This design was run with a modified .lib file in place of the original IHP SG13G2 PDK's. Gate delays, capacitances and power were changed (see the excerpt below), so these are not the results of the original IHP SG13G2. The PDK's .lef, .gds and wire RC files are unchanged.

File: src/rtl/clock_gate_ctrl.sv
// clock_gate_ctrl
//   Idle-detect controller that drives the enable input of a ClockGate cell
//   for one gated unit. After a programmable run of idle cycles the clock is
//   gated off. Any keep condition re-enables it, and a settle delay follows
//   before the unit is reported ready again. All outputs are flops.
//
// Parameters
//   IDLE_CYCLES  idle threshold, 1..65535
//   WAKE_CYCLES  edges from enable_o rising to ready_o rising, 1..255
//
// Ports
//   clk_i           ungated free-running clock (same clock as ClockGate clk_i)
//   rst_i           synchronous, active-high reset
//   busy_i          gated unit has work in flight
//   wake_req_i      level request to run the unit; held until ready_o
//   force_on_i      override; gating is never entered while high
//   stats_clr_i     clears gated_cycles_o (stats build only)
//   enable_o        to ClockGate enable; 1 = clock runs
//   ready_o         gated clock running and stable
//   gated_cycles_o  number of cycles spent gated
//
// Build option
//   CLOCK_GATE_CTRL_STATS_EN  when defined, builds the saturating gated-cycle
//                             counter. When undefined, gated_cycles_o is tied
//                             to 0 and stats_clr_i is ignored.
//
// state      | meaning
// -----------+------------------------------------------------------------
// ST_ACTIVE  | clock running, unit ready, no idle run in progress
// ST_COUNTDN | clock running, counting down the idle threshold
// ST_GATED   | clock stopped
// ST_WAKING  | clock restarted, waiting for it to settle before ready

module clock_gate_ctrl #(
    parameter int unsigned IDLE_CYCLES = 16,
    parameter int unsigned WAKE_CYCLES = 2
) (
    input  logic        clk_i,
    input  logic        rst_i,
    input  logic        busy_i,
    input  logic        wake_req_i,
    input  logic        force_on_i,
    input  logic        stats_clr_i,
    output logic        enable_o,
    output logic        ready_o,
    output logic [31:0] gated_cycles_o
);

    localparam int unsigned IDLE_W = (IDLE_CYCLES > 1) ? $clog2(IDLE_CYCLES) : 1;
    localparam int unsigned WAKE_W = (WAKE_CYCLES > 1) ? $clog2(WAKE_CYCLES) : 1;
    // One counter is shared by the idle countdown and the wake settle delay.
    localparam int unsigned CNT_W  = (IDLE_W > WAKE_W) ? IDLE_W : WAKE_W;

    localparam logic [CNT_W-1:0] IDLE_LOAD = CNT_W'(IDLE_CYCLES - 1);
    localparam logic [CNT_W-1:0] WAKE_LOAD = CNT_W'(WAKE_CYCLES - 1);

    typedef enum logic [1:0] {
        ST_ACTIVE = 2'd0,
        ST_COUNTDN = 2'd1,
        ST_GATED = 2'd2,
        ST_WAKING = 2'd3
    } state_t;

    state_t           state;
    logic [CNT_W-1:0] cnt;
    logic             keep;

    assign keep = busy_i | wake_req_i | force_on_i;

    // enable_o/ready_o are written alongside each transition so they are
    // plain flops and cannot glitch into the ClockGate latch.
    always_ff @(posedge clk_i) begin
        if (rst_i) begin
            state    <= ST_ACTIVE;
            cnt      <= '0;
            enable_o <= 1'b1;
            ready_o  <= 1'b1;
        end else begin
            case (state)
                ST_ACTIVE: begin
                    if (!keep) begin
                        state <= ST_COUNTDN;
                        cnt   <= IDLE_LOAD;
                    end
                end
                ST_COUNTDN: begin
                    // keep wins over terminal count
                    if (keep) begin
                        state <= ST_ACTIVE;
                    end else if (cnt == '0) begin
                        state    <= ST_GATED;
                        enable_o <= 1'b0;
                        ready_o  <= 1'b0;
                    end else begin
                        cnt <= cnt - 1'b1;
                    end
                end
                ST_GATED: begin
                    if (keep) begin
                        state    <= ST_WAKING;
                        cnt      <= WAKE_LOAD;
                        enable_o <= 1'b1;
                    end
                end
                ST_WAKING: begin
                    // Never aborts once started; the clock must settle anyway.
                    if (cnt == '0) begin
                        state   <= ST_ACTIVE;
                        ready_o <= 1'b1;
                    end else begin
                        cnt <= cnt - 1'b1;
                    end
                end
                default: begin
                    state    <= ST_ACTIVE;
                    enable_o <= 1'b1;
                    ready_o  <= 1'b1;
                end
            endcase
        end
    end

`ifdef CLOCK_GATE_CTRL_STATS_EN
    logic [31:0] gated_cnt;

    always_ff @(posedge clk_i) begin
        if (rst_i) begin
            gated_cnt <= '0;
        end else if (stats_clr_i) begin
            gated_cnt <= '0;
        end else if (state == ST_GATED && gated_cnt != 32'hFFFF_FFFF) begin
            gated_cnt <= gated_cnt + 32'd1;
        end
    end

    assign gated_cycles_o = gated_cnt;
`else
    logic unused_stats_clr;
    assign unused_stats_clr = stats_clr_i;
    assign gated_cycles_o   = '0;
`endif

endmodule

File: config.mk
export PLATFORM = ihp-sg13g2
export DESIGN_NAME = clock_gate_ctrl
export DESIGN_NICKNAME = d
export VERILOG_FILES = /design/src/rtl/clock_gate_ctrl.sv
export SDC_FILE = /design/constraint.sdc
export NUM_CORES = 1
export LEC_CHECK = 0
export BUFFER_PORTS_ARGS = -buffer_cell sg13g2_buf_4
export CAP_MARGIN = 25
export CORE_AREA = 18 18 81 84
export DETAILED_ROUTE_END_ITERATION = 6
export DIE_AREA = 0 0 99 102
export LIB_FILES = /design/modified/sg13g2_stdcell_typ_1p20V_25C.lib
export PLACE_DENSITY = 0.55
export REMOVE_ABC_BUFFERS = 1
export SETUP_SLACK_MARGIN = 0.05
export SLEW_MARGIN = 20
export SYNTH_ARGS = -nofsm -noshare
export SYNTH_HDL_FRONTEND = slang
export SYNTH_SLANG_ARGS = --single-unit
File: constraint.sdc
create_clock -name clk_i -period 1.4 [get_ports clk_i]
set_clock_uncertainty 0.15 [all_clocks]
set_input_delay 0 -clock clk_i [delete_from_list [all_inputs] [get_ports clk_i]]
set_output_delay 0 -clock clk_i [all_outputs]
set_load 0.02 [all_outputs]
File: ihp-sg13g2_excerpts/config.mk
# From ihp-sg13g2/config.mk (excerpt)
# A value set with ?= is a default, which the design's own settings replace.
export DONT_USE_CELLS += \
sg13g2_lgcp_1 \
sg13g2_sighold \
sg13g2_slgcp_1 \
sg13g2_dfrbp_2
export IO_PLACER_V ?= Metal2
export IO_PLACER_H ?= Metal3
export MIN_ROUTING_LAYER    ?= Metal2
export MAX_ROUTING_LAYER    ?= Metal5
File: ihp-sg13g2_excerpts/tech.lef
# From ihp-sg13g2/lef/sg13g2_tech.lef (excerpt)
LAYER Metal2
  TYPE ROUTING ;
  DIRECTION VERTICAL ;
  PITCH 0.48 ;
  WIDTH 0.20 ;
END Metal2
LAYER Metal3
  TYPE ROUTING ;
  DIRECTION HORIZONTAL ;
  PITCH 0.42 ;
  WIDTH 0.20 ;
END Metal3
LAYER Metal4
  TYPE ROUTING ;
  DIRECTION VERTICAL ;
  PITCH 0.48 ;
  WIDTH 0.20 ;
END Metal4
LAYER Metal5
  TYPE ROUTING ;
  DIRECTION HORIZONTAL ;
  PITCH 0.42 ;
  WIDTH 0.20 ;
END Metal5
# From ihp-sg13g2/lef/sg13g2_stdcell.lef (excerpt)
SITE CoreSite
  CLASS CORE ;
  SIZE 0.48 BY 3.78 ;
END CoreSite
File: ihp-sg13g2_excerpts/setRC.tcl
# From ihp-sg13g2/setRC.tcl (excerpt)
# kohm/um and pF/um, for estimates until the routed wires are extracted.
set_layer_rc -layer Metal2 -resistance 2.53519E-03 -capacitance 1.69121E-04
set_layer_rc -layer Metal3 -resistance 1.54329E-03 -capacitance 1.82832E-04
set_layer_rc -layer Metal4 -resistance 6.31424E-04 -capacitance 1.66454E-04
set_layer_rc -layer Metal5 -resistance 6.84051E-04 -capacitance 8.57431E-05
set_wire_rc -signal -resistance 2.07259E-03 -capacitance 1.73072E-04
set_wire_rc -clock -resistance 2.48603E-03 -capacitance 1.44812E-04
File: ihp-sg13g2_excerpts/modified/cells.lib
/* Modified .lib (not the original IHP SG13G2 values) */
/* Excerpt of the modified library that the flow read. It holds, for a selection of cell families,
   the type with the most total area after synthesis (run 1). Some cells of the worst setup path
   after synthesis (run 1) are included. Some of that path's arcs have their delay table, with only
   the index points near the path's slews and loads. Of an arc's conditions, only those that set its
   delay on the path are kept. Further tables are examples, with their first few index points only.
   Other cells, attributes and tables are omitted. */
/* /design/modified/sg13g2_stdcell_typ_1p20V_25C.lib (modified) */
library (sg13g2_stdcell_typ_1p20V_25C) {
  delay_model : table_lookup;
  capacitive_load_unit (1,pf);
  leakage_power_unit : "1pW";
  time_unit : "1ns";
  voltage_unit : "1V";
  nom_voltage : 1.2;
  power_lut_template (POWER_7x7ds1) {
    variable_1 : input_transition_time;
    variable_2 : total_output_net_capacitance;
  }
  lu_table_template (TIMING_DELAY_7x7ds1) {
    variable_1 : input_net_transition;
    variable_2 : total_output_net_capacitance;
  }
  power_lut_template (passive_POWER_7x1ds1) {
    variable_1 : input_transition_time;
  }
  cell (sg13g2_a221oi_1) {
    area : 14.5152;
    cell_leakage_power : 262.041;
    pin (Y) {
      direction : "output";
      function : "!((A1*A2)+(B1*B2)+C1)";
      max_capacitance : 0.3;
      timing () {
        related_pin : "A1";
        timing_sense : negative_unate;
        timing_type : combinational;
        cell_rise (TIMING_DELAY_7x7ds1) {
          index_1 ("0.0186, 0.0966");
          index_2 ("0.001, 0.0234");
          values ( \
            "0.12708, 0.365746", \
            "0.160813, 0.401982" \
          );
        }
      }
    }
    pin (A1) {
      direction : "input";
      capacitance : 0.00290722;
    }
    pin (A2) {
      direction : "input";
      capacitance : 0.00294242;
    }
    pin (B1) {
      direction : "input";
      capacitance : 0.00286604;
    }
    pin (B2) {
      direction : "input";
      capacitance : 0.00296018;
    }
    pin (C1) {
      direction : "input";
      capacitance : 0.00279878;
    }
  }
  cell (sg13g2_and2_1) {
    area : 9.072;
    cell_leakage_power : 265.587;
    pin (X) {
      direction : "output";
      function : "(A*B)";
      max_capacitance : 0.3;
      timing () {
        related_pin : "B";
        timing_sense : positive_unate;
        timing_type : combinational;
        cell_rise (TIMING_DELAY_7x7ds1) {
          index_1 ("0.0966, 0.174, 0.3294, 0.6408");
          index_2 ("0.001, 0.0234");
          values ( \
            "0.118067, 0.19884", \
            "0.142518, 0.22468", \
            "0.177786, 0.262877", \
            "0.226078, 0.320144" \
          );
        }
      }
    }
    pin (A) {
      direction : "input";
      capacitance : 0.00345788;
    }
    pin (B) {
      direction : "input";
      capacitance : 0.00344912;
    }
  }
  cell (sg13g2_buf_1) {
    area : 7.2576;
    cell_leakage_power : 120.246;
    pin (X) {
      direction : "output";
      function : "A";
      max_capacitance : 0.3;
      timing () {
        related_pin : "A";
        timing_sense : positive_unate;
        timing_type : combinational;
        cell_rise (TIMING_DELAY_7x7ds1) {
          index_1 ("0.0186, 0.0966");
          index_2 ("0.001, 0.0234, 0.039");
          values ( \
            "0.0497009, 0.115315, 0.158891", \
            "0.0829743, 0.149228, 0.192875" \
          );
        }
      }
      internal_power () {
        related_pin : "A";
        rise_power (POWER_7x7ds1) {
          index_1 ("0.0186, 0.0966");
          index_2 ("0.001, 0.0234");
          values ( \
            "0.00885735, 0.00949285", \
            "0.00843673, 0.00895762" \
          );
        }
      }
    }
    pin (A) {
      direction : "input";
      capacitance : 0.00285187;
    }
  }
  cell (sg13g2_dfrbpq_1) {
    area : 48.9888;
    cell_leakage_power : 781.089;
    pin (Q) {
      direction : "output";
      function : "IQ";
      max_capacitance : 0.3;
      timing () {
        related_pin : "CLK";
        timing_sense : non_unate;
        timing_type : rising_edge;
        cell_fall (TIMING_DELAY_7x7ds1) {
          index_1 ("0.0186, 0.0966, 0.174");
          index_2 ("0.001, 0.0234, 0.039");
          values ( \
            "0.112628, 0.152656, 0.177924", \
            "0.140083, 0.180203, 0.20557", \
            "0.158539, 0.198638, 0.223978" \
          );
        }
      }
    }
    pin (CLK) {
      direction : "input";
      capacitance : 0.00321283;
      internal_power () {
        rise_power (passive_POWER_7x1ds1) {
          index_1 ("0.0186, 0.0966, 0.174");
          values ( \
            "0.0142504, 0.013752, 0.0137861" \
          );
        }
      }
    }
    pin (D) {
      direction : "input";
      capacitance : 0.00164676;
    }
    pin (RESET_B) {
      direction : "input";
      capacitance : 0.00590053;
    }
    ff (IQ,IQN) {
      clear : "RESET_B'";
      clocked_on : "CLK";
      next_state : "D";
    }
  }
  cell (sg13g2_inv_1) {
    area : 5.4432;
    cell_leakage_power : 66.1534;
    pin (Y) {
      direction : "output";
      function : "!(A)";
      max_capacitance : 0.3;
      timing () {
        related_pin : "A";
        timing_sense : negative_unate;
        timing_type : combinational;
        cell_rise (TIMING_DELAY_7x7ds1) {
          index_1 ("0.0186, 0.0966");
          index_2 ("0.001, 0.0234");
          values ( \
            "0.0205647, 0.0848969", \
            "0.0398334, 0.127379" \
          );
        }
      }
    }
    pin (A) {
      direction : "input";
      capacitance : 0.00283878;
    }
  }
  cell (sg13g2_mux2_1) {
    area : 18.144;
    cell_leakage_power : 367.045;
    pin (X) {
      direction : "output";
      function : "(!S*A0)+(S*A1)";
      max_capacitance : 0.3;
      timing () {
        related_pin : "S";
        timing_sense : negative_unate;
        timing_type : combinational;
        when : "(A0 * !A1)";
        cell_fall (TIMING_DELAY_7x7ds1) {
          index_1 ("0.0966, 0.174");
          index_2 ("0.001, 0.0234");
          values ( \
            "0.153073, 0.211817", \
            "0.172007, 0.230646" \
          );
        }
      }
    }
    pin (A0) {
      direction : "input";
      capacitance : 0.00278055;
    }
    pin (A1) {
      direction : "input";
      capacitance : 0.00288461;
    }
    pin (S) {
      direction : "input";
      capacitance : 0.00505031;
    }
  }
  cell (sg13g2_nand2_1) {
    area : 7.2576;
    cell_leakage_power : 112.931;
    pin (Y) {
      direction : "output";
      function : "!(A*B)";
      max_capacitance : 0.3;
    }
    pin (A) {
      direction : "input";
      capacitance : 0.00398258;
    }
    pin (B) {
      direction : "input";
      capacitance : 0.00410981;
    }
  }
  cell (sg13g2_nand3b_1) {
    area : 12.7008;
    pin (Y) {
      direction : "output";
      function : "!(!A_N*B*C)";
      max_capacitance : 0.3;
      timing () {
        related_pin : "A_N";
        timing_sense : positive_unate;
        timing_type : combinational;
        cell_rise (TIMING_DELAY_7x7ds1) {
          index_1 ("0.0186, 0.0966, 0.174");
          index_2 ("0.001, 0.0234");
          values ( \
            "0.0636932, 0.13862", \
            "0.102483, 0.178144", \
            "0.127116, 0.20329" \
          );
        }
      }
    }
    pin (A_N) {
      direction : "input";
      capacitance : 0.00306713;
    }
    pin (B) {
      direction : "input";
      capacitance : 0.00410286;
    }
    pin (C) {
      direction : "input";
      capacitance : 0.00412598;
    }
  }
  cell (sg13g2_nor2b_1) {
    area : 9.072;
    cell_leakage_power : 188.874;
    pin (Y) {
      direction : "output";
      function : "!(A+!B_N)";
      max_capacitance : 0.3;
      internal_power () {
        related_pin : "B_N";
        rise_power (POWER_7x7ds1) {
          index_1 ("0.0186, 0.0966");
          index_2 ("0.001, 0.0234, 0.039");
          values ( \
            "0.00615583, 0.00639181, 0.00637496", \
            "0.00601527, 0.00631732, 0.0064495" \
          );
        }
      }
    }
    pin (A) {
      direction : "input";
      capacitance : 0.00306965;
    }
    pin (B_N) {
      direction : "input";
      capacitance : 0.00237923;
    }
  }
  cell (sg13g2_nor4_2) {
    area : 21.7728;
    pin (Y) {
      direction : "output";
      function : "!(A+B+C+D)";
      max_capacitance : 0.6;
      timing () {
        related_pin : "A";
        timing_sense : negative_unate;
        timing_type : combinational;
        cell_rise (TIMING_DELAY_7x7ds1) {
          index_1 ("0.0186, 0.0966");
          index_2 ("0.001, 0.0468");
          values ( \
            "0.144565, 0.501948", \
            "0.177658, 0.535756" \
          );
        }
      }
    }
    pin (A) {
      direction : "input";
      capacitance : 0.00604682;
    }
    pin (B) {
      direction : "input";
      capacitance : 0.00600302;
    }
    pin (C) {
      direction : "input";
      capacitance : 0.00595566;
    }
    pin (D) {
      direction : "input";
      capacitance : 0.00581067;
    }
  }
  cell (sg13g2_o21ai_1) {
    area : 9.072;
    cell_leakage_power : 141.837;
    pin (Y) {
      direction : "output";
      function : "!((A1+A2)*B1)";
      max_capacitance : 0.3;
      timing () {
        related_pin : "A1";
        timing_sense : negative_unate;
        timing_type : combinational;
        cell_rise (TIMING_DELAY_7x7ds1) {
          index_1 ("0.0186, 0.0966");
          index_2 ("0.001, 0.0234, 0.039");
          values ( \
            "0.0768677, 0.257171, 0.380632", \
            "0.109651, 0.294437, 0.418223" \
          );
        }
      }
    }
    pin (A1) {
      direction : "input";
      capacitance : 0.00428187;
    }
    pin (A2) {
      direction : "input";
      capacitance : 0.00424256;
    }
    pin (B1) {
      direction : "input";
      capacitance : 0.00407623;
    }
  }
  cell (sg13g2_or2_1) {
    area : 9.072;
    cell_leakage_power : 147.066;
    pin (X) {
      direction : "output";
      function : "(A+B)";
      max_capacitance : 0.3;
      timing () {
        related_pin : "A";
        timing_sense : positive_unate;
        timing_type : combinational;
        cell_rise (TIMING_DELAY_7x7ds1) {
          index_1 ("0.0186, 0.0966");
          index_2 ("0.001, 0.0234");
          values ( \
            "0.05073, 0.110107", \
            "0.0841774, 0.144025" \
          );
        }
      }
    }
    pin (A) {
      direction : "input";
      capacitance : 0.00325875;
    }
    pin (B) {
      direction : "input";
      capacitance : 0.0030322;
    }
  }
  cell (sg13g2_tiehi) {
    area : 7.2576;
    cell_leakage_power : 108.003;
    pin (L_HI) {
      direction : "output";
      function : "1";
    }
  }
  cell (sg13g2_xor2_1) {
    area : 14.5152;
    cell_leakage_power : 310.493;
    pin (X) {
      direction : "output";
      function : "(A^B)";
      max_capacitance : 0.3;
      timing () {
        related_pin : "A";
        timing_sense : non_unate;
        timing_type : combinational;
        cell_rise (TIMING_DELAY_7x7ds1) {
          index_1 ("0.0186, 0.0966, 0.174");
          index_2 ("0.001, 0.0234, 0.039");
          values ( \
            "0.0475682, 0.15444, 0.227637", \
            "0.0707451, 0.181251, 0.254686", \
            "0.0849285, 0.20382, 0.27787" \
          );
        }
      }
    }
    pin (A) {
      direction : "input";
      capacitance : 0.00660706;
    }
    pin (B) {
      direction : "input";
      capacitance : 0.00590595;
    }
  }
}
(results with the modified .lib)
* After elaboration in Yosys (flattened, before gate mapping) *
Cells that the tools add are included.

word-level totals
  memories kept = 0
  output and inout bits = 34
  bits in latches = 0
  word-level logic and storage cells = 41
  bits of input ports = 6
  ROM bits = 0
  flip-flop bits (word level) = 8
  bits in writable memories = 0

cells by class
  shift-type cells = 0
  reductions and logical operators = 8
  bitwise gates (word level) = 2
  multiply operators = 0
  equal/unequal tests = 9
  add/sub/neg operators = 1
  magnitude comparators = 0
  divide/modulo/power cells = 0
  mux-type cells = 17

operators by type and width
  operator             number
  $mux 4               4
  $pmux 4 s4           1
  $reduce_and 4->1     3
  $mux 2               5
  $ne 2x2->1 const B   5
  $pmux 2 s4           1
  $eq 2x2->1 const B   2
  $logic_not 4->1      1
  $mux 1               4
  $pmux 1 s2           2
  $reduce_bool 2->1    2
  $sub 4x1->4 const B  1
  $ne 3x3->1 const B   1
  $reduce_and 3->1     1
  $eq 2x1->1 const B   1
  $logic_not 2->1      1
  $or 1x1->1           2

* Logic depth before layout (Yosys ltp) *
Gate-level depths: netlist (run 1).

  depth after elaboration = 4
  depth in mapped cells = 4
  mapped depth without buffers = 4

* Worst setup path after synthesis (run 1) *
No wires, ideal clock.

  path kind = flip-flop to flip-flop
  from = register cnt[0]
  to = register cnt[2]
  data arrival time = 0.845 ns
  required time = 1.162 ns
  setup slack = 0.317 ns
  buffers on the path = 0
  period minus slack after synthesis = 1.083 ns
  cell stages (with the launch flop) = 5
  library setup time = 0.088 ns
  path through = dfrbpq_1 -> nor4_2 -> and2_1 -> nand3b_1 -> mux2_1

on the way
  cells in the longest elaborated chain, start to end = 4
  elaborated cells between the ends (all ways) = 5
  classes of those cells = add/sub (1); mux (3); reduce/logical (1)

ends and longest elaborated chain
  what                                            line     RTL
  start, declared                                 65       logic [CNT_W-1:0] cnt;
  start signal, assigned                          95       cnt <= cnt - 1'b1;
  start signal, assigned                          111      cnt <= cnt - 1'b1;
  $sub 4x1->4 or $logic_not 4->1 (tied branches)  n/a
  $mux 4 *                                        90, 107
  $mux 4                                          88       if (keep) begin
  $pmux 4 s4 *                                    79       case (state)

Mark *: on every way between the ends. The rest lies on a longest branch, timed or not. The select of a mux whose other input is x is not followed.
A chain may end at the register's enable or synchronous reset.

* Final worst setup path (run 1) *
  from = register cnt[0]
  to = register cnt[1]

Same word-level chain as after synthesis.

* Cells and area after synthesis (run 1), for the excerpt's cell types *
cells by type
  cell             number  area (µm²)
  dfrbpq_1         8       391.9
  buf_1            32      232.2
  nor2b_1          6       54.4
  a221oi_1         3       43.5
  nor4_2           2       43.5
  mux2_1           2       36.3
  nand2_1          4       29.0
  o21ai_1          2       18.1
  or2_1            2       18.1
  xor2_1           1       14.5
  nand3b_1         1       12.7
  inv_1            2       10.9
  and2_1           1       9.1
  tiehi            1       7.3
  other types (9)  14      139.7
  all cells        81      1061.4

* Worst setup path after synthesis (run 1), arc by arc *
No wires, ideal clock.

launch
  path kind = flip-flop to flip-flop
  launch clock arrival = 0.0000 ns

arc by arc
  cell      pins      edge in and out  input slew (ns)  load capacitance (pF)  arc delay (ns)  output arrival (ns)
  dfrbpq_1  CLK to Q  rise to fall     0.0000           0.0255                 0.1494          0.1494
  nor4_2    A to Y    fall to rise     0.0620           0.0105                 0.2369          0.3863
  and2_1    B to X    rise to rise     0.1948           0.0090                 0.1768          0.5631
  nand3b_1  A_N to Y  rise to rise     0.0617           0.0133                 0.1266          0.6897
  mux2_1    S to X    rise to fall     0.0985           0.0017                 0.1553          0.8450

at the end point
  data arrival time = 0.8450 ns
  required time = 1.1618 ns
  setup slack = 0.3168 ns

(results with the modified .lib)
==> results of run 1 <==
==> state kept, by name, indices dropped and copies added, names as in the netlist <==
name,count
enable_o,1
cnt,4
ready_o,1
state,2
==> cell usage after synthesis <==
library cell,count,area share
or3_1,1,0.012
buf_1,32,0.22
tiehi,1,0.0068
nor2_1,2,0.014
a21oi_1,4,0.034
nand3b_1,1,0.012
or2_1,2,0.017
mux2_1,2,0.034
mux2_2,1,0.019
o21ai_1,2,0.017
nand3_1,1,0.0085
dfrbpq_1,8,0.37
nor3_1,2,0.017
a221oi_1,3,0.041
xor2_1,1,0.014
a21o_1,1,0.012
and2_1,1,0.0085
nand2b_1,1,0.0085
nor2b_1,6,0.051
nand2_1,4,0.027
inv_1,2,0.010
nor4_2,2,0.041
tielo,1,0.0068
==> metal layers <==
layer	global-route usage	routed length (um)	vias up	part of all wire
Metal5	0	0	-	0
Metal4	0	49	0	0.025
Metal3	0.03679	700	8	0.36
Metal2	0.07851	1221	175	0.62
Metal1	-	-	240	-
==> worst reg2reg max path, stage by stage (launching register included) <==
cell and delay [ps]:
dfrbpq_1 180, nor4_2 270, and2_1 190, nand3b_1 150, mux2_1 160
==> kinds of logic after synthesis <==
logic type                count (synthesis)  synth area share
other                                     2           0.01368
muxes                                     3           0.05299
DFF                                       8            0.3692
and+or+nand+nor                          23            0.2171
buffers and inverters                    34            0.2291
AOI/OAI and AO/OA                        10            0.1043
xor gates and xnor gates                  1           0.01368
==> power breakdown <==
part	internal, mW	total (mW)	switching (mW)
Combinational	0.0348	0.0920	0.0572
Sequential	0.399	0.407	0.00745
Clock	0.0659	0.120	0.0538
==> worst max-delay path by stage <==
stage,start,end,slack [ps],depth (start not counted)
floorplan,cnt[0]$_SDFFE_PP0P_,cnt[2]$_SDFFE_PP0P_,320,4
global placement,cnt[0]$_SDFFE_PP0P_,cnt[1]$_SDFFE_PP0P_,210,4
detailed placement,cnt[0]$_SDFFE_PP0P_,ready_o$_SDFFE_PP1P_,200,4
CTS,cnt[0]$_SDFFE_PP0P_,ready_o$_SDFFE_PP1P_,180,4
global route,cnt[0]$_SDFFE_PP0P_,cnt[2]$_SDFFE_PP0P_,120,4
finish,cnt[0]$_SDFFE_PP0P_,cnt[1]$_SDFFE_PP0P_,220,4
==> repair_timing <==
action	CTS	global route
setup endpoints to repair	0	1
setup buffers	0	1
hold buffers	1	0
endpoints found under the hold margin	4	0
==> metrics by stage <==
stage	hold WS, ps	utilization
6_report	22.45	0.3122
5_1_grt	44.17	0.3122
4_1_cts	16.82	0.3100
3_5_place_dp	1.049	0.2991
3_3_place_gp	-1.590	0.2991
2_1_floorplan	-102.3	-
==> final cells by class <==
type                            count  share of cell area
Clock buffer                        3             0.02174
Inverter                            2            0.008696
Multi-Input combinational cell     37              0.3290
Sequential cell                     8              0.3130
Tie cell                           40              0.2319
Timing Repair Buffer                9             0.09565
==> summary.txt, run 1 <==
Run status
  • Status: complete, no violations

Clocking
  • Reg clk slew, reported paths: 50 ps
  • Total number of clock tree sinks: 8
  • H-tree levels: 1
  • Cell chosen for the clock root: buf_2
  • CTS buffer count: 3
  • Clock tree from TritonCTS: built
  • Clock latency at the later pin of the worst-skew pair: 160 ps
  • Post-cts resize count: 0
  • Clock Path Buffers: 2

Flow run
  • Max Cap Viol: 0

STA
  • Final Max Tran Viols: 0
  • Fin worst setup slack: 221.4 ps
  • Unrepaired setup endpoints after global routing: false
  • Max-slew headroom at the worst pin: 0.9079
  • Final setup fails: 0
  • Max-fanout violation count: 0
  • Actual transition at the worst max-transition pin: 231.1 ps
  • Minimum clock period after layout: 1179 ps
  • Upper clock frequency limit: 848.5 MHz
  • Total Neg Setup Slack: 0 ps
  • Number of hold violations in the final report: 0
  • Crit share post-route: 0.8418

Floorplan
  • Floorplan die area: 10100 um2
  • Width of the chip: 99 um
  • Height of the die: 102 um
  • Cell row count: 17
  • Placeable Area: 4010 um2
  • Number of well-tap cells placed: 0
  • Initial core utilization: 0.2647
  • Number of I/O pins: 40

Synth
  • Netlist area before placement: 1061 um2
  • Synth unique cells: 23
  • Post-synthesis cell count: 81
  • Warning count from the yosys run: 1
  • Sequential area share after synthesis: 0.3692
  • Post-Syn Area per Cell: 13.10 um2
  • Number of register bits inferred by synthesis: 8

Final layout
  • Multi-input logic area: 411.9 um2
  • Most frequent standard cell in the layout excluding fill and tap cells: tielo
  • Net count reported at finish: 107
  • Commonest non-fill, non-tap cells in the layout: 32 x tielo, 8 x dfrbpq_1, 8 x tiehi
  • Number of inserted filler cells in the final layout: 285
  • Area growth from synthesis to layout: 17.95%
  • Diodes inserted: 0
  • Register area: 391.9 um2
  • Fraction of final layout cells sized beyond drive strength 1: 0.1313
  • Design Area, Final: 1252 um2
  • Non-filler instance count after layout: 99

Route
  • Via Count: 423
  • Drt wl/cell: 19.90 um
  • Routed vias/inst: 4.273
  • Wire length after detailed routing: 1970 um
  • Number of DRC markers after the initial detailed-route iteration: 45
  • Remaining antenna violation count: 0
  • TritonRoute pass-1 iters: 4
  • Number of remaining DRC errors: 0

Power
  • Overall power consumption: 0.6186 mW
  • Max rail drop VDD: 0.001713 V
  • Leak: 315.6 nW
  • Cell Pwr Density: 494.1 nW/um2

Critical path
  • FF-to-FF End: cnt[1]$_SDFFE_PP0P_
  • Top Family by Delay on Critical Path: simple AND/OR/NAND/NOR gates
  • Worst EP required: 1330 ps
  • Critical Path, Cell by Cell: nor4_2 > and2_1 > nand3b_1 > mux2_1
  • Worst Path Max Fanout: 6
  • Worst Reg-to-Reg Cells: 4
  • Buffers and inverters on the worst path: 0
  • Kind of critical path: reg2reg
  • Slowest-stage cell, CP: nor4_2
  • Reg-to-reg startpoint: cnt[0]$_SDFFE_PP0P_
  • Kind of capture point of the worst setup path: register
  • Largest stage delay, worst path: 270 ps
  • Setup slack of the most critical reg-to-reg path: 220 ps
  • Crit path DAT: 1110 ps
  • Type of element launching the critical path: register

GRT
  • GR Overflow Total: 0
  • Wire length of the first global-routing pass: 2930 um
  • GR Util All Layers: 0.02774
  • Antenna violations before repair: 0
  • Vias in the first global route: 437
  • Largest net degree at the start of global routing: 9

Placement
  • Buffers added on ports: 6
  • Gp weighted congestion: 0.4731
  • Worst slack after detailed placement: 196.7 ps
  • HPWL reported at the end of detailed placement: 1666 um
  • Placed instance count: 94
  • Placed instance area: 1199 um2

Min path
  • Sink of the worst hold path: cnt[3]$_SDFFE_PP0P_
  • Worst hold stages: 4
  • Worst min-delay path class: in2reg
  • Hold Crit Start: force_on_i
Power figures use the tool's default switching activity.
==> inputs of run 2 (changes only) <==
- PLACE_DENSITY: 0.55 -> 0.57
- clock period: 1.4 -> 1.05 ns (I/O delays scaled with it)
(results with the modified .lib)
==> run 2 against run 1 <==
Against the previous run:
- the flow now finishes with violations (negative setup slack)
- setup slack worse by 280 ps
- sequential cell count stayed put
- clock-buffer cell count stayed put
- combinational power is 52% higher
- worst hold slack better by 58 ps
- final area is 7.5% higher
- fmax is 6.7% higher
- critical path type unchanged
- critical endpoint is now ready_o$_SDFFE_PP1P_
- largest power group unchanged
==> summary.txt, run 2 (synthesis gave the netlist of run 1 again) <==
Floorplan
  • Height of the die: 102 um
  • Number of I/O pins: 40
  • Number of well-tap cells placed: 0
  • Placeable Area: 4010 um2
  • Floorplan die area: 10100 um2
  • Cell row count: 17
  • Initial core utilization: 0.2647
  • Width of the chip: 99 um

Final layout
  • Largest registers in the final layout: cnt (4), state (2)
  • Fin util: 0.3357
  • Number of inserted filler cells in the final layout: 272
  • Fraction of final layout cells sized beyond drive strength 1: 0.1636
  • Most frequent standard cell in the layout excluding fill and tap cells: tielo
  • Register area: 397.4 um2
  • Commonest non-fill, non-tap cells in the layout: 32 x tielo, 13 x buf_1, 8 x tiehi
  • Area growth from synthesis to layout: 26.84%
  • Net count reported at finish: 118
  • Register with the most flip-flops: cnt
  • Multi-input logic area: 422.8 um2
  • Largest register FFs: 4
  • Diodes inserted: 0

Clocking
  • Total number of clock tree sinks: 8
  • Clock Path Buffers: 2
  • Cell chosen for the clock root: buf_2
  • Clock latency at the later pin of the worst-skew pair: 160 ps
  • Clock tree from TritonCTS: built
  • H-tree levels: 1
  • Reg clk slew, reported paths: 50 ps
  • CTS buffer count: 3

Power
  • Max rail drop VDD: 0.003755 V
  • Switch Pwr: 0.1597 mW
  • Combinational power share: 0.168
  • Cell Pwr Density: 622.5 nW/um2
  • Leak: 308.8 nW
  • Internal portion of total power: 0.6780 mW
  • Net Sw Frac: 0.1905
  • Share of total power in the clock network: 0.188
  • Portion of total power attributed to sequential cells: 0.644

Critical path
  • Slowest-stage cell, CP: nor4_2
  • Startpoint of the worst setup timing path: cnt[0]$_SDFFE_PP0P_
  • Kind of critical path: reg2reg
  • Buffers and inverters on the worst path: 1
  • Worst Path Max Fanout: 3
  • Critical Path, Cell by Cell: nor4_2 > nand3_1 > a221oi_1 > inv_1
  • Worst EP required: 970 ps
  • Top Family by Delay on Critical Path: simple AND/OR/NAND/NOR gates
  • Type of element launching the critical path: register
  • Largest stage delay, worst path: 250 ps
  • Crit path DAT: 1030 ps
  • Reg-to-reg startpoint: cnt[0]$_SDFFE_PP0P_
  • Kind of capture point of the worst setup path: register

Run status
  • Violations in the final reports: negative setup slack
  • Status: finished with violations

STA
  • Crit share post-route: 1.052
  • Fin worst setup slack: -54.90 ps
  • Unrepaired setup endpoints after global routing: true
  • Minimum clock period after layout: 1105 ps
  • Final hold slack: 80.62 ps
  • Max-slew headroom at the worst pin: 0.9110
  • Upper clock frequency limit: 905.1 MHz
  • Actual transition at the worst max-transition pin: 223.2 ps
  • Final setup fails: 5
  • Number of hold violations in the final report: 0
  • Final Max Tran Viols: 0
  • Max-fanout violation count: 0

Route
  • TritonRoute pass-1 iters: 4
  • Number of remaining DRC errors: 0
  • Number of DRC markers after the initial detailed-route iteration: 28
  • Drt wl/cell: 18.74 um
  • Wire length after detailed routing: 2061 um
  • Routed vias/inst: 4.200
  • Remaining antenna violation count: 0
  • Via Count: 462

GRT
  • GR Util All Layers: 0.03045
  • Wire length of the first global-routing pass: 3189 um
  • Vias in the first global route: 459
  • GR Overflow Total: 0
  • Antenna violations before repair: 0
  • Largest net degree at the start of global routing: 8

Min path
  • Hold Crit Start: force_on_i
  • Worst min-delay path class: in2reg

Placement
  • HPWL reported at the end of detailed placement: 1800 um
  • Buffers added on ports: 6
  • Gp weighted congestion: 0.4969

Flow run
  • Max Cap Viol: 0
## run 2: cell count changes in the layout (fill, tap and decap cells not counted), sizes merged
cell  delta
buf     +11
## run 2: stage by stage
step / setup slack (ps) / TNS (ps) / cells / power, mW / instance area [um2]
after CTS: -46.93 / -168.8 / 109 / 0.8339 / 1328
after global routing: -106.3 / -410.2 / 110 / 0.8749 / 1346
after detailed placement: -38.90 / -167.1 / 105 / 0.6717 / 1279
final: -54.90 / -207.3 / 110 / 0.8380 / 1346
after global placement: -56.42 / -145.3 / 105 / 0.6712 / 1279
after floorplan: -33.19 / -66.27 / 87 / 0.6374 / 1105
## run 2: power by group through the flow
stage               registers, mW  logic (mW)  clock network, mW
floorplan                   0.547      0.0900                  0
global placement            0.545       0.126                  0
detailed placement          0.545       0.126                  0
CTS                         0.538       0.130              0.165
global route                0.539       0.152              0.184
finish                      0.540       0.140              0.158
## run 2: repair_timing
action                                 in CTS  in global routing
hold buffers                                1                  0
pin swaps                                   4                  6
gates resized for setup                     2                  4
setup endpoints to repair                   7                  8
endpoints found under the hold margin       7                  0
setup buffers                               0                  1
## run 2: path summary, 6_finish.rpt
| kind | end | slack (ps) | depth (start not counted) |
|---|---|---|---|
| max | ready_o$_SDFFE_PP1P_ | -50 | 4 |
| max reg2reg | ready_o$_SDFFE_PP1P_ | -50 | 4 |
| min | state[1]$_SDFFE_PP0P_ | 80 | 5 |
| min reg2reg | enable_o$_SDFFE_PP1P_ | 120 | 2 |
## run 2: cell type report
type | count | area share
Multi-Input combinational cell | 37 | 0.3140
Clock buffer | 3 | 0.02022
Sequential cell | 8 | 0.2951
Inverter | 2 | 0.008086
Timing Repair Buffer | 20 | 0.1469
Tie cell | 40 | 0.2156
## run 2: worst register-to-register path, delay by kind of cell (launching register included)
family,cells,stage delay [ps]
AND/OR/NAND/NOR,2,470
AO/OA/AOI/OAI,1,220
flip-flops,1,140
buffers and inverters,1,50
## run 2: layer usage
layer   part of all wire  GRT usage  wire, um  vias up
Metal4             0.034          0        71        0
Metal5                 0          0         0        -
Metal3              0.36    0.04051       736       13
Metal2              0.61    0.08604      1253      187
Metal1                 -          -         -      262
==> inputs of run 3 (changes only) <==
- PLACE_DENSITY: 0.57 -> not set
(results with the modified .lib)
==> run 3 against run 2 <==
Against the previous run:
- the flow still finishes with violations (negative setup slack)
- sequential share of layout area decreased by 0.25 points
- first-iteration DRC count down 43%
- final area up 0.40%
- routed wire length is 4.1% higher
- via count stayed put
- largest cell class unchanged
==> summary.txt, run 3 (synthesis gave the netlist of run 1 again) <==
Final layout
  • Fraction of final layout cells sized beyond drive strength 1: 0.1441
  • Number of inserted filler cells in the final layout: 280
  • Largest registers in the final layout: cnt (4), state (2)
  • Register with the most flip-flops: cnt
  • Largest register FFs: 4
  • Register area: 395.5 um2
  • Fin util: 0.3371
  • Commonest non-fill, non-tap cells in the layout: 32 x tielo, 14 x buf_1, 8 x tiehi
  • Design Area, Final: 1352 um2
  • Most frequent standard cell in the layout excluding fill and tap cells: tielo
  • Multi-input logic area: 422.8 um2
  • Diodes inserted: 0
  • Net count reported at finish: 119
  • Area growth from synthesis to layout: 27.35%

Critical path
  • Worst Path Max Fanout: 3
  • Critical Path, Cell by Cell: nor4_2 > nand3_1 > a221oi_1 > inv_1
  • Slowest-stage cell, CP: nor4_2
  • Worst EP required: 970 ps
  • Type of element launching the critical path: register
  • Startpoint of the worst setup timing path: cnt[1]$_SDFFE_PP0P_
  • Largest stage delay, worst path: 250 ps
  • Kind of critical path: reg2reg
  • Crit path DAT: 1050 ps
  • Reg-to-reg startpoint: cnt[1]$_SDFFE_PP0P_
  • Kind of capture point of the worst setup path: register

Clocking
  • Clock latency at the later pin of the worst-skew pair: 160 ps
  • CTS buffer count: 3
  • Clock Path Buffers: 2
  • H-tree levels: 1
  • Clock tree from TritonCTS: built
  • Total number of clock tree sinks: 8
  • Reg clk slew, reported paths: 50 ps
  • Cell chosen for the clock root: buf_2

Floorplan
  • Placeable Area: 4010 um2
  • Width of the chip: 99 um
  • Floorplan die area: 10100 um2
  • Initial core utilization: 0.2647
  • Number of well-tap cells placed: 0
  • Number of I/O pins: 40
  • Height of the die: 102 um
  • Cell row count: 17

GRT
  • Antenna violations before repair: 0
  • GR Util All Layers: 0.03077
  • Vias in the first global route: 482
  • Largest net degree at the start of global routing: 8
  • Wire length of the first global-routing pass: 3240 um
  • GR Overflow Total: 0

STA
  • Crit share post-route: 1.071
  • Number of hold violations in the final report: 0
  • Final Max Tran Viols: 0
  • Fin worst setup slack: -74.08 ps
  • Max-fanout violation count: 0
  • Minimum clock period after layout: 1124 ps
  • Final setup fails: 6
  • Upper clock frequency limit: 889.6 MHz
  • Actual transition at the worst max-transition pin: 229.6 ps
  • Unrepaired setup endpoints after global routing: true
  • Max-slew headroom at the worst pin: 0.9084

Placement
  • Gp weighted congestion: 0.5094
  • Buffers added on ports: 6
  • Placed instance area: 1286 um2
  • HPWL reported at the end of detailed placement: 1859 um

Power
  • Leak: 305.0 nW
  • Cell Pwr Density: 621.8 nW/um2
  • Max rail drop VDD: 0.006458 V

Route
  • Number of DRC markers after the initial detailed-route iteration: 16
  • Via Count: 462
  • Wire length after detailed routing: 2145 um
  • Drt wl/cell: 19.32 um
  • Remaining antenna violation count: 0
  • Number of remaining DRC errors: 0
  • Routed vias/inst: 4.162
  • TritonRoute pass-1 iters: 4

Run status
  • Status: finished with violations
  • Violations in the final reports: negative setup slack

Min path
  • Hold Crit Start: force_on_i
  • Worst min-delay path class: in2reg

Flow run
  • Max Cap Viol: 0
[run 3: changes by cell type in the layout (fill, tap and decap cells not counted), sizes merged]
cell and delta:
buf +1
[run 3: layout make-up]
cell class | count | area share
tie | 40 | 0.2148
sequential | 8 | 0.2926
multi-input combinational | 37 | 0.3128
timing repair buffer | 21 | 0.1517
inverter | 2 | 0.008054
clock buffer | 3 | 0.02013
[run 3: timing repair]
| action | CTS | global route |
|---|---|---|
| hold endpoints to repair | 6 | 0 |
| hold buffers | 1 | 0 |
| resized for setup | 2 | 2 |
| setup buffers | 0 | 1 |
| endpoints found under the setup margin | 7 | 8 |
| pin swaps | 4 | 5 |
[run 3: through the flow]
| stage | setup slack (ps) | setup TNS (ps) | power (mW) | hold slack [ps] | std cells |
|---|---|---|---|---|---|
| 2_1_floorplan | -33.19 | -66.27 | 0.6374 | -102.3 | 87 |
| 3_3_place_gp | -58.95 | -137.8 | 0.6720 | 60.16 | 106 |
| 3_5_place_dp | -66.43 | -235.2 | 0.6737 | 60.70 | 106 |
| 4_1_cts | -74.22 | -273.8 | 0.8335 | 75.67 | 110 |
| 5_1_grt | -144.9 | -676.8 | 0.8749 | 90.84 | 111 |
| 6_report | -74.08 | -327.7 | 0.8405 | 96.44 | 111 |
[run 3: worst paths after layout]
kind / to / slack (ps) / cells after the start
worst min register to register: enable_o$_SDFFE_PP1P_ / 120 / 2
worst max-delay path: ready_o$_SDFFE_PP1P_ / -70 / 4
worst min-delay path: state[1]$_SDFFE_PP0P_ / 100 / 5
worst max register to register: ready_o$_SDFFE_PP1P_ / -70 / 4
[run 3: per-layer routing]
metal,global-route usage,vias up,wire (um)
Metal1,-,264,-
Metal2,0.08087,194,1298
Metal3,0.04571,4,839
Metal4,0,0,7
Metal5,0,-,0
[run 3: worst max-delay path: cells and delay by family (launching register included)]
family,cells,cell delay [ps]
flops,1,140
simple gates,2,480
buf+inv,1,50
compound gates,1,210
[run 3: report_power, final]
part / internal (mW) / switching (mW) / total [mW]
clock: 0.0877 / 0.0689 / 0.157
sequential: 0.534 / 0.00484 / 0.539
combinational: 0.0583 / 0.0864 / 0.145
total: 0.680 / 0.160 / 0.841
